[src/rtl/pipeline_pkg.sv]
// Shared helpers for the receive word-packing pipeline.
// Latency: none (types, constants and constant functions only).
// Backpressure: not applicable.
package pipeline_pkg;

  // Ceiling log2 for sizing counters and pointers (clog2(1) = 0).
  function automatic int clog2(input int value);
    int r;
    r = 0;
    while ((1 << r) < value) r++;
    return r;
  endfunction

  // Number of symbols that make up one assembled word.
  function automatic int syms(input int word_width, input int data_width);
    return word_width / data_width;
  endfunction

  typedef enum logic {
    IDLE     = 1'b0,
    ASSEMBLE = 1'b1
  } asm_state_t;

endpackage

[src/rtl/sync_fifo.sv]
// Synchronous FIFO with the head word presented from storage registers.
// Latency: a push is visible at the head one cycle later when the FIFO was empty.
// Backpressure: a push into a full FIFO is accepted only if a pop happens on the same edge.
//
// Ports: i_clk/i_reset (sync, active high), i_push/i_push_data write side,
// i_pop read side, o_head current head, o_empty/o_full flags, o_count occupancy.
module sync_fifo
  import pipeline_pkg::*;
#(
  parameter int WIDTH = 32,
  parameter int DEPTH = 4
) (
  input  logic                         i_clk,
  input  logic                         i_reset,
  input  logic                         i_push,
  input  logic [WIDTH-1:0]             i_push_data,
  input  logic                         i_pop,
  output logic [WIDTH-1:0]             o_head,
  output logic                         o_empty,
  output logic                         o_full,
  output logic [clog2(DEPTH+1)-1:0]    o_count
);

  localparam int AW   = (DEPTH > 1) ? clog2(DEPTH) : 1;
  localparam int CNTW = clog2(DEPTH + 1);

  logic [WIDTH-1:0] mem [DEPTH];
  logic [AW-1:0]    wr_ptr;
  logic [AW-1:0]    rd_ptr;
  logic [CNTW-1:0]  count;
  logic             push_ok;
  logic             pop_ok;

  assign o_empty = (count == '0);
  assign o_full  = (count == CNTW'(DEPTH));
  assign o_count = count;
  assign o_head  = mem[rd_ptr];

  // When full, the slot being written is the one being popped on this edge,
  // so a simultaneous pop frees room for the push.
  assign push_ok = i_push && (!o_full || i_pop);
  assign pop_ok  = i_pop && !o_empty;

  always_ff @(posedge i_clk) begin
    if (i_reset) begin
      wr_ptr <= '0;
      rd_ptr <= '0;
      count  <= '0;
      for (int i = 0; i < DEPTH; i++) mem[i] <= '0;
    end else begin
      if (push_ok) begin
        mem[wr_ptr] <= i_push_data;
        wr_ptr      <= wr_ptr + AW'(1);
      end
      if (pop_ok) rd_ptr <= rd_ptr + AW'(1);
      case ({push_ok, pop_ok})
        2'b10:   count <= count + CNTW'(1);
        2'b01:   count <= count - CNTW'(1);
        default: count <= count;
      endcase
    end
  end

endmodule

[src/rtl/rx_word_packer.sv]
// Packs received UART symbols into words and queues them for the debug-unit FSM.
// Latency: o_word_valid rises one cycle after the final symbol strobe (empty FIFO).
// Backpressure: valid/ready toward the consumer; a word completing into a full FIFO without a pop is dropped and flagged.
//
// Ports: i_clk/i_reset (sync, active high); i_rx_done/i_rx_data symbol strobe;
// i_msb_first symbol order; i_flush drops a partial word; o_word/o_word_valid/
// i_word_ready output handshake; o_count queue depth; o_partial word in progress;
// o_timeout drop pulse; o_overflow sticky loss flag.
module rx_word_packer
  import pipeline_pkg::*;
#(
  parameter int DATA_WIDTH     = 8,
  parameter int WORD_WIDTH     = 32,
  parameter int FIFO_DEPTH     = 4,
  parameter int TIMEOUT_CYCLES = 100000
) (
  input  logic                              i_clk,
  input  logic                              i_reset,
  input  logic                              i_rx_done,
  input  logic [DATA_WIDTH-1:0]             i_rx_data,
  input  logic                              i_msb_first,
  input  logic                              i_flush,
  output logic [WORD_WIDTH-1:0]             o_word,
  output logic                              o_word_valid,
  input  logic                              i_word_ready,
  output logic [clog2(FIFO_DEPTH+1)-1:0]    o_count,
  output logic                              o_partial,
  output logic                              o_timeout,
  output logic                              o_overflow
);

  localparam int SYMS = syms(WORD_WIDTH, DATA_WIDTH);
  localparam int CW   = (SYMS > 1) ? clog2(SYMS) : 1;
  localparam int TW   = (TIMEOUT_CYCLES > 0) ? clog2(TIMEOUT_CYCLES + 1) : 1;

  asm_state_t             state;
  logic [CW-1:0]          cnt;
  logic [TW-1:0]          idle_cnt;
  logic [WORD_WIDTH-1:0]  word_reg;
  logic                   msb_hold;

  logic                   msb_eff;
  logic [CW-1:0]          slot;
  logic [WORD_WIDTH-1:0]  merged;
  logic                   accept;
  logic                   last_sym;
  logic                   push;
  logic                   pop;
  logic                   expire;
  logic                   fifo_empty;
  logic                   fifo_full;

  // The symbol order is taken live on the first symbol and held afterwards.
  always_comb begin
    msb_eff = (cnt == '0) ? i_msb_first : msb_hold;
    slot    = msb_eff ? (CW'(SYMS - 1) - cnt) : cnt;
    // A new word starts from zero so stale bytes never leak into it.
    merged  = (cnt == '0) ? '0 : word_reg;
    merged[slot*DATA_WIDTH +: DATA_WIDTH] = i_rx_data;
  end

  // A flush always beats a coincident strobe; a strobe always beats expiry.
  assign accept   = i_rx_done && !i_flush;
  assign last_sym = (cnt == CW'(SYMS - 1));
  assign push     = accept && last_sym;
  assign pop      = o_word_valid && i_word_ready;
  assign expire   = (TIMEOUT_CYCLES > 0) && (state == ASSEMBLE) && !i_rx_done &&
                    !i_flush && (idle_cnt == TW'(TIMEOUT_CYCLES - 1));

  assign o_word_valid = !fifo_empty;
  assign o_partial    = (state == ASSEMBLE);

  always_ff @(posedge i_clk) begin
    if (i_reset) begin
      state      <= IDLE;
      cnt        <= '0;
      idle_cnt   <= '0;
      word_reg   <= '0;
      msb_hold   <= 1'b0;
      o_timeout  <= 1'b0;
      o_overflow <= 1'b0;
    end else begin
      o_timeout <= expire;
      if (push && fifo_full && !pop) o_overflow <= 1'b1;

      if (i_flush) begin
        state    <= IDLE;
        cnt      <= '0;
        idle_cnt <= '0;
      end else if (accept) begin
        word_reg <= merged;
        idle_cnt <= '0;
        if (cnt == '0) msb_hold <= i_msb_first;
        if (last_sym) begin
          state <= IDLE;
          cnt   <= '0;
        end else begin
          state <= ASSEMBLE;
          cnt   <= cnt + CW'(1);
        end
      end else if (expire) begin
        state    <= IDLE;
        cnt      <= '0;
        idle_cnt <= '0;
      end else if (state == ASSEMBLE) begin
        idle_cnt <= idle_cnt + TW'(1);
      end
    end
  end

  sync_fifo #(
    .WIDTH (WORD_WIDTH),
    .DEPTH (FIFO_DEPTH)
  ) u_fifo (
    .i_clk       (i_clk),
    .i_reset     (i_reset),
    .i_push      (push),
    .i_push_data (merged),
    .i_pop       (pop),
    .o_head      (o_word),
    .o_empty     (fifo_empty),
    .o_full      (fifo_full),
    .o_count     (o_count)
  );

endmodule

[config.mk]
export PLATFORM = asap7
export DESIGN_NAME = rx_word_packer
export DESIGN_NICKNAME = d
export VERILOG_FILES = /design/src/rtl/pipeline_pkg.sv /design/src/rtl/sync_fifo.sv /design/src/rtl/rx_word_packer.sv
export SDC_FILE = /design/constraint.sdc
export NUM_CORES = 1
export LEC_CHECK = 0
export ABC_AREA = 1
export ABC_CLOCK_PERIOD_IN_PS = 450
export BUFFER_PORTS_ARGS = -buffer_cell BUFx2_ASAP7_75t_R
export CORE_ASPECT_RATIO = 1.4
export CORE_MARGIN = 2
export CORE_UTILIZATION = 56
export CORNER = WC
export CTS_BUF_LIST = BUFx16f_ASAP7_75t_R
export DETAILED_ROUTE_END_ITERATION = 16
export GPL_TIMING_DRIVEN = 0
export MAX_ROUTING_LAYER = M5
export PLACE_DENSITY = 0.78
export RECOVER_POWER = 25
export SLEW_MARGIN = 20
export SYNTH_ARGS = -nofsm -noshare
export SYNTH_HDL_FRONTEND = slang
export SYNTH_SLANG_ARGS = --single-unit
[constraint.sdc]
# times in ps, capacitances in fF
create_clock -name i_clk -period 450 [get_ports i_clk]
set_input_delay 67.5 -clock i_clk [delete_from_list [all_inputs] [get_ports i_clk]]
set_output_delay 67.5 -clock i_clk [all_outputs]
set_load 1 [all_outputs]
# After elaboration in Yosys (flattened, before gate mapping)
# Memories as Yosys holds them, arrays and structs flattened. A register that Yosys moved wholly into a read port is not among the register bits.
# Index checks and enable logic that the tools add are counted.
# word_totals
mem_count,1
out_inout_bits,39
regBits,62
ram_bits,128
# op_classes
mux,21
eq_ne,5
n_reduce_logical,24
bitwise,1
n_addsub,8
shifts,2
# memory_table
memory,words,width,read_ports,rd_clocked_by_memory_dff,write_ports,line_no,source
u_fifo.mem,4,32,1,1,4,sync_fifo.sv:27,logic [WIDTH-1:0] mem [DEPTH];
# ops
op,n
32-bit 2-to-1 mux,2
5-bit negation with 34-bit output,1
8-bit by 34-bit variable shift with 32-bit output (first input constant),1
8-bit by 34-bit variable part select with 32-bit output,1
32-bit bitwise mux,1
32-bit OR reduction,1
17-bit by 1-bit adder with 17-bit output (second input constant),1
17-bit == test (second input constant),1
2-bit 2-to-1 mux,7
1-bit logical AND,10
1-bit 2-to-1 mux,10
2-bit by 1-bit adder with 2-bit output (second input constant),3
3-bit case mux with 2 select lines,1
1-bit logical NOT,5
2-bit == test (second input constant),2
2-bit nonzero test,2
4-bit OR reduction,1
3-bit by 1-bit adder with 3-bit output (second input constant),1
3-bit == test (second input constant),1
3-bit logical NOT,1
3-bit by 1-bit subtractor with 3-bit output (second input constant),1
2-bit by 1-bit == test with 1-bit output (second input constant),1
2-bit logical NOT,1
2-bit AND reduction,1
4 further kinds,4

# Longest topological paths before layout
# Gate-level depths: netlist of the first run.
# logic_depth
word_depth,10
mapped_depth,10
ltp_nobuf,9

# By module
# A second synthesis of the first run with hierarchy kept.
# unflattened
hier_cells,1304
area_unflattened_um2,158.849
# by_module_without_submodules
mod,seq_area_each_um2,cells_per_inst,area_each_um2,n_inst
sync_fifo,39.949,761,99.319,1
rx_word_packer,16.038,543,59.530,1

# Least setup slack after synthesis of the first run
# Ideal clock, no wire load.
# synth_timing
kind,register to register
startpoint,register cnt[1]
endpoint,memory u_fifo.mem[0][10]
setup_slack_ps,1.1
arrival_ps,419.0
required_time_ps,420.1
setup_ps,29.9
path_stages_with_launch,11
path_cell_list,DFFHQNx1 BUFx3 INVx1 NAND3x2 INVx3 NAND2x2 NOR2x1 AOI21x1 BUFx6f NAND2x1 OAI21x1
# synth_rtl
element,line_no,source
start: declaration,rx_word_packer.sv:37,logic [CW-1:0] cnt;
start signal: assignment,rx_word_packer.sv:99,cnt <= cnt + CW'(1);
end: declaration,sync_fifo.sv:27,

==> results of run 1 <==
[worst paths after layout]
check	start	to	cells after the start
worst min-delay path	i_rx_done	cnt[0]$_SDFFE_PP0P_	3
worst min register to register	u_fifo.rd_ptr[1]$_SDFFE_PP0P_	register	2
worst max register to register	cnt[0]$_SDFFE_PP0P_	u_fifo.mem[0][8]$_SDFFCE_PN0P_	9
worst max-delay path	register	o_word[0]	7
[metal layers]
| metal | part of all wire [%] | track usage, % | up-vias |
|---|---|---|---|
| M6 | 0 | - | 0 |
| M2 | 35 | 19.1 | 5796 |
| M5 | 2.0 | 1.98 | 0 |
| M7 | 0 | - | - |
| M1 | - | - | 4261 |
| M3 | 55 | 21.3 | 477 |
| M4 | 7.7 | 2.14 | 56 |
[metrics by stage]
step           setup TNS, ps  hold slack, ps  power [uW]  cells  util, %
2_1_floorplan              0            93.8         664   1280        -
3_3_place_gp           -5713            96.5         743   1474     60.4
3_5_place_dp           -6091            97.7         746   1474     60.4
4_1_cts                 -347            43.1        1190   1524     64.8
5_1_grt                -2973            41.9        1250   1539     66.2
6_report                -584            46.7        1210   1539     66.2
[cells by family after synthesis]
| logic type | Yosys count | synth area share [%] |
|---|---|---|
| AOI/OAI and AO/OA | 417 | 28.6 |
| buffers and inverters | 289 | 10.2 |
| DFF | 192 | 36.6 |
| xor gates and xnor gates | 2 | 0.210 |
| and+or+nand+nor | 380 | 24.4 |
[critical path: cells and delay by family, from the launching register on]
family          cells  cell delay [ps]
simple gates        1               25
compound gates      2               65
buf+inv             4              123
flops               1               99
[cell usage in the layout, fill, tap and decap left out]
| master | count |
|---|---|
| BUFx6f | 31 |
| OA211x2 | 1 |
| AND2x2 | 8 |
| OR2x2 | 1 |
| BUFx3 | 49 |
| INVx1 | 208 |
| AND4x1 | 6 |
| OA21x2 | 6 |
| XOR2x2 | 1 |
| NAND3x2 | 1 |
| AND5x1 | 1 |
| BUFx2 | 67 |
| BUFx16f | 21 |
| OAI21x1 | 135 |
| INVx2 | 4 |
| NOR2x2 | 13 |
| INVx3 | 7 |
| AND3x1 | 10 |
| BUFx4f | 12 |
| DFFHQNx1 | 192 |
| NOR2x1 | 130 |
| NAND2x1 | 154 |
| NAND2x2 | 6 |
| BUFx12f | 6 |
| AOI21x1 | 111 |
| XNOR2x2 | 1 |
| NAND3x1 | 7 |
| AO21x1 | 164 |
| NOR3x1 | 37 |
| OR3x1 | 2 |
| NOR3x2 | 3 |
| INVx5 | 1 |
| OR3x2 | 1 |
[what timing repair did]
action	in CTS	in global routing
resized for setup	104	64
setup buffers	18	15
hold endpoints to repair	0	0
cloned	2	1
pin swaps	6	14
setup endpoints to repair	192	201
[power breakdown]
part,switching (uW),internal [uW]
Clock,157,255
Combinational,191,178
Sequential,9.94,419
[layout make-up]
cell class | instances | share of cell area (%)
plain buffers | 78 | 5.05
clock buffers | 21 | 3.83
clock inverters | 10 | 0.356
inverters | 210 | 5.29
multi-input cells | 799 | 46.9
flip-flops and latches | 192 | 31.8
well taps | 142 | 2.35
repair buffers | 87 | 4.41
==> summary.txt, run 1 <==
Run status
  • Status: complete, but fails checks
  • Failing checks: negative setup slack

Routing
  • Initial DRC count: 198
  • DR vias: 10590
  • DRT antenna net count: 0
  • Number of vias per cell: 6.88
  • M3 wirelength from detailed routing: 1800 um
  • M2 Wirelength: 1130 um
  • First-pass detailed-route iteration total: 4
  • Drt total wl: 3240 um
  • Drt wl/cell: 2.11 um
  • M4 WL: 248 um
  • # DRC: 0

Timing
  • Max_slew headroom: 57.8%
  • Final Cycle Share: 104%
  • RSZ-0062 raised after global routing: yes
  • Max Slew Vio Count: 0
  • Min setup slack post-route: -17.7 ps
  • Fmax achieved: 2140 MHz
  • Worst Skew: 8.77 ps
  • Worst-Margin Slew: 135 ps
  • Hold Vio Cnt, Final: 0
  • Fin crit period: 468 ps
  • Setup violation total in the final timing report: 104

Final layout
  • Nets: 1399
  • Share of layout cells above drive strength 1: 17.2%
  • Reg area: 56.0 um^2
  • Area of the multi-input gates: 82.6 um^2
  • Antenna diodes: 0
  • FILL cells: 1387
  • Final Instance Area: 176 um^2
  • Area Growth Syn to Fin: 15.2%
  • Max reg flops: 128

Critical path
  • Startpoint class of the critical path: register
  • Worst EP required: 383 ps
  • Critical path class: register to output port
  • Crit. End Element: output port
  • Critical path's slowest cell: DFFHQNx1
  • CP arrival: 400 ps
  • Flop-to-flop setup slack: -11 ps
  • Critical Path Fanout Max: 4
  • Slowest cell delay on critical path: 99 ps
  • Crit path cell chain: INVx3, BUFx6f, BUFx6f, AO21x1, AO21x1, NAND2x1, BUFx3

Synth
  • Most instantiated cells after synthesis: INVx1 (209), DFFHQNx1 (192), AO21x1 (164), NAND2x1 (158), NOR2x1 (141)
  • Synth Area per Inst: 0.119 um^2
  • Cells after Synth: 1280
  • Synth area leader: DFFHQNx1
  • Synth cell types: 26
  • Register area share after synthesis: 36.6%
  • Top cells by area, synth: DFFHQNx1 (37%), OAI21x1 (10%), AO21x1 (9.4%)
  • Mapped Area: 153 um^2
  • Most frequent cell after synthesis: INVx1
  • Synth warnings: 1
  • Synthesized net count: 1294
  • Asr flop ratio synth: 0%
  • #FFs+latches synth: 192
  • Main flop type after synthesis: DFFHQNx1
  • Synth top area share: 36.6%

Floorplanning
  • Die area: 423 um^2
  • Io pins: 53
  • Die Y: 23.5 um
  • Initial core utilization: 57.5%
  • # rows: 71
  • Total core area: 266 um^2
  • Die width: 18.0 um

Job
  • Max Cap Viol: 0

Clock tree
  • CTS clk-pin slew, worst paths: 19 ps
  • Depth of the CTS H-tree: 4
  • Hold Buf Count CTS: 0
  • Clock buffer depth: 2
  • Clk Latency, worst-skew pair: 88 ps
  • CTS Root Cell: BUFx16f
  • CTS tree: built
  • Sink Count: 192
  • Cts bufs inserted: 17

GRT
  • Vias in the first global route: 9985
  • Pin count of the biggest net entering global routing: 17
  • Gr usage total: 12.1%
  • Global-route wire length before repair: 5050 um
  • Grt ovf: 0

Placed design
  • Pre-CTS WS: -72.0 ps
  • DP Wirelength: 2340 um
  • Buffers on Ports: 52
  • Gp weighted congestion: 0.633
  • Placed cell area: 161 um^2

Worst hold path
  • Worst hold path class: primary input to register

Pwr
  • Pwr/cell area: 6890 nW/um^2
  • Leakage: 2.29 uW
  • Maximum vdd drop: 0.00344 V
Note: power is estimated with default switching activity, not from simulation.
==> inputs of run 2 (changes only) <==
Settings changed: ABC_CLOCK_PERIOD_IN_PS 450 to 432, CORE_UTILIZATION 56 to 60, PLACE_DENSITY 0.78 to 0.79.
Clock period 450 ps to 432 ps, I/O delays scaled along.
==> run 2 against run 1 <==
The flow still finishes with violations (negative setup slack). First-iteration DRC count down 36%. Worst hold slack worse by 3.7 ps. Die area decreased by 5.4%. Via count rose by 3.1%. Clock skew down 0.99 ps. Count of clock-buffer cells in the layout is 2 higher. Critical path type unchanged. Highest routed layer unchanged.
==> summary.txt, run 2 (synthesis gave the netlist of run 1 again) <==
Pwr
  • Total chip power: 1300 uW
  • Leakage: 2.40 uW
  • Pwr/cell area: 7150 nW/um^2
  • Part of the power in registers: 34.4%
  • Combinational power share: 29.8%
  • Clk pwr share: 35.9%
  • Int Pwr: 908 uW
  • NetSw: 389 uW
  • Sw Share: 29.9%
  • Maximum vdd drop: 0.00308 V

Critical path
  • Crit Reg-Reg Endpoint: u_fifo.mem[1][1]$_SDFFCE_PN0P_
  • Crit. End Element: output port
  • Slowest cell delay on critical path: 79 ps
  • Crit path cell chain: BUFx6f, BUFx12f, BUFx12f, AO21x1, AO21x1, NAND2x1, BUFx3
  • Levels on crit path: 7
  • Flop-to-flop setup slack: -20 ps
  • Critical Path Fanout Max: 10
  • Worst EP required: 367 ps
  • Startpoint class of the critical path: register
  • Critical path's slowest cell: DFFHQNx1
  • R2R Path Start: cnt[1]$_SDFFE_PP0P_
  • R2R cell count: 11
  • CP arrival: 392 ps
  • WP buf/inv: 4
  • Critical path class: register to output port
  • Crit path max-delay family: buffers and inverters

Timing
  • Final Cycle Share: 106%
  • Worst hold slack: 43.1 ps
  • Worst Skew: 7.78 ps
  • RSZ-0062 raised after global routing: yes
  • Max_slew headroom: 58.6%
  • Total negative slack: -1648 ps
  • Hold Vio Cnt, Final: 0
  • Setup violation total in the final timing report: 170
  • Max Slew Vio Count: 0
  • Fin crit period: 457 ps
  • Worst-Margin Slew: 132 ps
  • Min setup slack post-route: -24.7 ps
  • Fmax achieved: 2190 MHz

Final layout
  • Share of layout cells above drive strength 1: 20.1%
  • Area of the multi-input gates: 84.1 um^2
  • Post-Layout Cell Count: 1549
  • Nets: 1412
  • Reg area: 56.0 um^2
  • Area Growth Syn to Fin: 18.8%
  • FILL cells: 1244
  • Most common cell after layout, fill and taps aside: INVx1
  • Core Util, Final: 72.8%
  • Max reg flops: 128
  • Most frequent cells in the layout: INVx1 (203), DFFHQNx1 (192), AO21x1 (164), OAI21x1 (135), NAND2x1 (132)
  • Antenna diodes: 0

Run status
  • Failing checks: negative setup slack
  • Status: complete, but fails checks

GRT
  • Vias in the first global route: 9805
  • Gr usage total: 12.8%
  • Global-route wire length before repair: 5040 um
  • Pin count of the biggest net entering global routing: 17
  • Grt ovf: 0

Placed design
  • Gp weighted congestion: 0.657
  • Buffers on Ports: 52
  • Inst Count DP: 1470
  • DP Wirelength: 2360 um

Clock tree
  • Cts bufs inserted: 17
  • CTS clk-pin slew, worst paths: 19 ps
  • CTS tree: built
  • Hold Buf Count CTS: 0
  • Depth of the CTS H-tree: 4
  • Sink Count: 192
  • Clock buffer depth: 2
  • Clk Latency, worst-skew pair: 87 ps
  • CTS Root Cell: BUFx16f

Routing
  • Drt total wl: 3380 um
  • Initial DRC count: 127
  • DRT antenna net count: 0
  • Number of vias per cell: 7.05
  • Drt wl/cell: 2.18 um
  • First-pass detailed-route iteration total: 3
  • # DRC: 0
  • DR vias: 10918

Floorplanning
  • Die width: 17.5 um
  • Die Y: 22.9 um
  • Initial core utilization: 61.3%
  • # rows: 69
  • Io pins: 53
  • Die area: 400 um^2
  • Total core area: 249 um^2

Worst hold path
  • Worst Hold Launch: i_rx_done
  • Hold path depth: 3
  • Hold Path Sink: cnt[0]$_SDFFE_PP0P_
  • Worst hold path class: primary input to register

Job
  • Max Cap Viol: 0
[run 2: changes by cell type in the layout (fill, tap and decap cells not counted), sizes merged]
| cell | previous run | this run |
|---|---|---|
| BUF | 186 | 200 |
[run 2: metal layers]
| layer | global-route usage [%] | wire length, um | share of wire [%] | vias to the layer above |
|---|---|---|---|---|
| M1 | - | - | - | 4287 |
| M2 | 20.7 | 1150 | 34 | 5991 |
| M6 | - | 0 | 0 | 0 |
| M4 | 2.26 | 280 | 8.3 | 74 |
| M7 | - | 0 | 0 | - |
| M3 | 22.2 | 1870 | 55 | 566 |
| M5 | 2.10 | 79 | 2.3 | 0 |
[run 2: cell type report]
class | instances | share of cell area, %
clock inverters | 9 | 0.377
multi-input cells | 799 | 46.3
repair inverters | 1 | 0.0321
inverters | 210 | 5.19
plain buffers | 79 | 5.86
flip-flops and latches | 192 | 30.8
well taps | 138 | 2.22
clock buffers | 23 | 4.06
repair buffers | 98 | 5.12
[run 2: metrics by stage]
step | setup WS [ps] | cell area [um^2]
2_1_floorplan | 1.34 | 153
3_3_place_gp | -82.9 | 161
3_5_place_dp | -87.6 | 161
4_1_cts | -26.7 | 173
5_1_grt | -31.5 | 182
6_report | -24.7 | 182
[run 2: worst max path at each step]
| stage | to | slack [ps] |
|---|---|---|
| final | o_word[7] | -25 |
| after global routing | u_fifo.mem[1][1]$_SDFFCE_PN0P_ | -32 |
| after CTS | o_word[25] | -27 |
| after detailed placement | u_fifo.mem[1][29]$_SDFFCE_PN0P_ | -88 |
| after global placement | u_fifo.mem[1][30]$_SDFFCE_PN0P_ | -83 |
| after floorplan | u_fifo.mem[1][10]$_SDFFCE_PN0P_ | 1 |
[run 2: power by group through the flow]
stage	combinational [uW]	clock (uW)	sequential, uW
final	387	466	447
after floorplan	233	0	458
after global placement	314	0	459
after detailed placement	317	0	460
after global routing	404	478	447
after CTS	344	465	448
[run 2: tightest hold or removal path, delay by kind of cell]
kind	cells	cell delay, ps
AOI/OAI and AO/OA	2	58
buffers and inverters	1	25
[run 2: what timing repair did]
action / 4_1_cts / 5_1_grt
setup endpoints to repair: 205 / 196
pin swaps: 11 / 20
cloned: 1 / 8
setup buffers: 14 / 24
gates resized for setup: 99 / 143
==> inputs of run 3 (changes only) <==
Settings changed: RECOVER_POWER 25 to 50.
==> run 3 against run 2 <==
The run still ends with negative setup slack unresolved. Power about the same. Die area unchanged. Wire length about the same. Critical path depth unchanged. Via count is essentially flat. Flip-flop and latch count is the same. Combinational power about the same. Critical path type unchanged. Critical endpoint unchanged. Largest power group unchanged.
==> summary.txt, run 3 (synthesis gave the netlist of run 1 again) <==
Pwr
  • Part of the power in registers: 34.4%
  • NetSw: 388 uW
  • Total chip power: 1300 uW
  • Sw Share: 29.9%
  • Maximum vdd drop: 0.00308 V
  • Int Pwr: 908 uW
  • Clk pwr share: 35.9%
  • Leakage: 2.40 uW
  • Combinational power share: 29.7%
  • Pwr/cell area: 7150 nW/um^2

Floorplanning
  • Die width: 17.5 um
  • Die Y: 22.9 um
  • # rows: 69
  • Total core area: 249 um^2
  • Initial core utilization: 61.3%
  • Die area: 400 um^2
  • Io pins: 53

GRT
  • M4 GRT Util: 2.26%
  • Global-route wire length before repair: 5040 um
  • Grt ovf: 0
  • M2 usage: 20.7%
  • Most Crowded Layer GR: M3
  • Gr usage total: 12.8%
  • M3 global-route usage: 22.2%
  • Vias in the first global route: 9805
  • Pin count of the biggest net entering global routing: 17

Routing
  • DR vias: 10912
  • Drt total wl: 3380 um
  • Initial DRC count: 117
  • Drt wl/cell: 2.18 um
  • Number of vias per cell: 7.04
  • DRT antenna net count: 0
  • # DRC: 0
  • First-pass detailed-route iteration total: 3

Timing
  • Fin crit period: 457 ps
  • Max_slew headroom: 58.8%
  • Total negative slack: -1638 ps
  • Setup violation total in the final timing report: 170
  • RSZ-0062 raised after global routing: yes
  • Fmax achieved: 2190 MHz
  • Worst-Margin Slew: 132 ps
  • Max Slew Vio Count: 0
  • Final Cycle Share: 106%
  • Hold Vio Cnt, Final: 0
  • Min setup slack post-route: -24.8 ps
  • Worst Skew: 7.78 ps

Clock tree
  • CTS tree: built
  • Hold Buf Count CTS: 0
  • Clk Latency, worst-skew pair: 87 ps
  • Depth of the CTS H-tree: 4
  • CTS clk-pin slew, worst paths: 19 ps
  • Sink Count: 192
  • CTS Root Cell: BUFx16f
  • Clock buffer depth: 2
  • Cts bufs inserted: 17

Critical path
  • CP arrival: 392 ps
  • Worst EP required: 367 ps
  • Critical Path Fanout Max: 10
  • Crit. End Element: output port
  • Startpoint class of the critical path: register
  • Critical path class: register to output port

Run status
  • Status: complete, but fails checks
  • Failing checks: negative setup slack

Job
  • Max Cap Viol: 0

Worst hold path
  • Worst hold path class: primary input to register

Final layout
  • Most common cell after layout, fill and taps aside: INVx1
  • Most frequent cells in the layout: INVx1 (204), DFFHQNx1 (192), AO21x1 (164), OAI21x1 (135), NAND2x1 (132)
  • Nets: 1412
  • Core Util, Final: 72.8%
  • Final Instance Area: 182 um^2
  • Antenna diodes: 0
  • Share of layout cells above drive strength 1: 20.0%
  • Max reg flops: 128
  • Area Growth Syn to Fin: 18.8%

Placed design
  • Buffers on Ports: 52
  • Placed cell area: 161 um^2
  • DP Wirelength: 2360 um
  • Gp weighted congestion: 0.657
-- run 3: repair_timing --
item | in CTS | in global routing
cloned | 1 | 8
setup buffers | 14 | 24
pin swaps | 11 | 20
endpoints found under the setup margin | 205 | 196
resized for setup | 99 | 143
-- run 3: path summary, 6_finish.rpt --
path              depth (start not counted)                             end                           from  slack, ps
hold reg to reg                           2                        register  u_fifo.rd_ptr[1]$_SDFFE_PP0P_         93
setup reg to reg                         11  u_fifo.mem[1][1]$_SDFFCE_PN0P_            cnt[1]$_SDFFE_PP0P_        -20
hold / removal                            3             cnt[0]$_SDFFE_PP0P_                      i_rx_done         43
setup / recovery                          7                       o_word[7]                       register        -25
-- run 3: critical path, stage by stage (launching register included) --
cell      delay, ps
DFFHQNx1         79
BUFx6f           39
BUFx12f          31
BUFx12f          30
AO21x1           33
AO21x1           36
NAND2x1          22
BUFx3            29
-- run 3: per-stage QoR --
step	std cells	hold WS [ps]	setup WS [ps]
after floorplan	1280	93.8	1.34
after global routing	1549	44.3	-31.5
after global placement	1470	96.2	-82.9
after CTS	1517	43.8	-26.7
final	1549	43.0	-24.8
after detailed placement	1470	98.2	-87.6
-- run 3: power groups by stage --
stage	sequential, uW	combinational [uW]	clock (uW)
floorplan	458	233	0
global placement	459	314	0
detailed placement	460	317	0
CTS	448	344	465
global route	447	403	478
finish	447	386	466
-- run 3: final cells by class --
class | instances | area (um^2)
multi-input cells | 799 | 84.1
fillers | 1243 | 68.0
flip-flops and latches | 192 | 56.0
plain buffers | 79 | 10.6
inverters | 210 | 9.40
repair buffers | 98 | 9.30
clock buffers | 23 | 7.38
well taps | 138 | 4.02
clock inverters | 9 | 0.685
repair inverters | 1 | 0.0583
-- run 3: metal layers --
| layer | routed length, um | vias up |
|---|---|---|
| M7 | 0 | - |
| M6 | 0 | 0 |
| M5 | 79 | 0 |
| M4 | 282 | 74 |
| M3 | 1870 | 569 |
| M2 | 1150 | 5982 |
| M1 | - | 4287 |
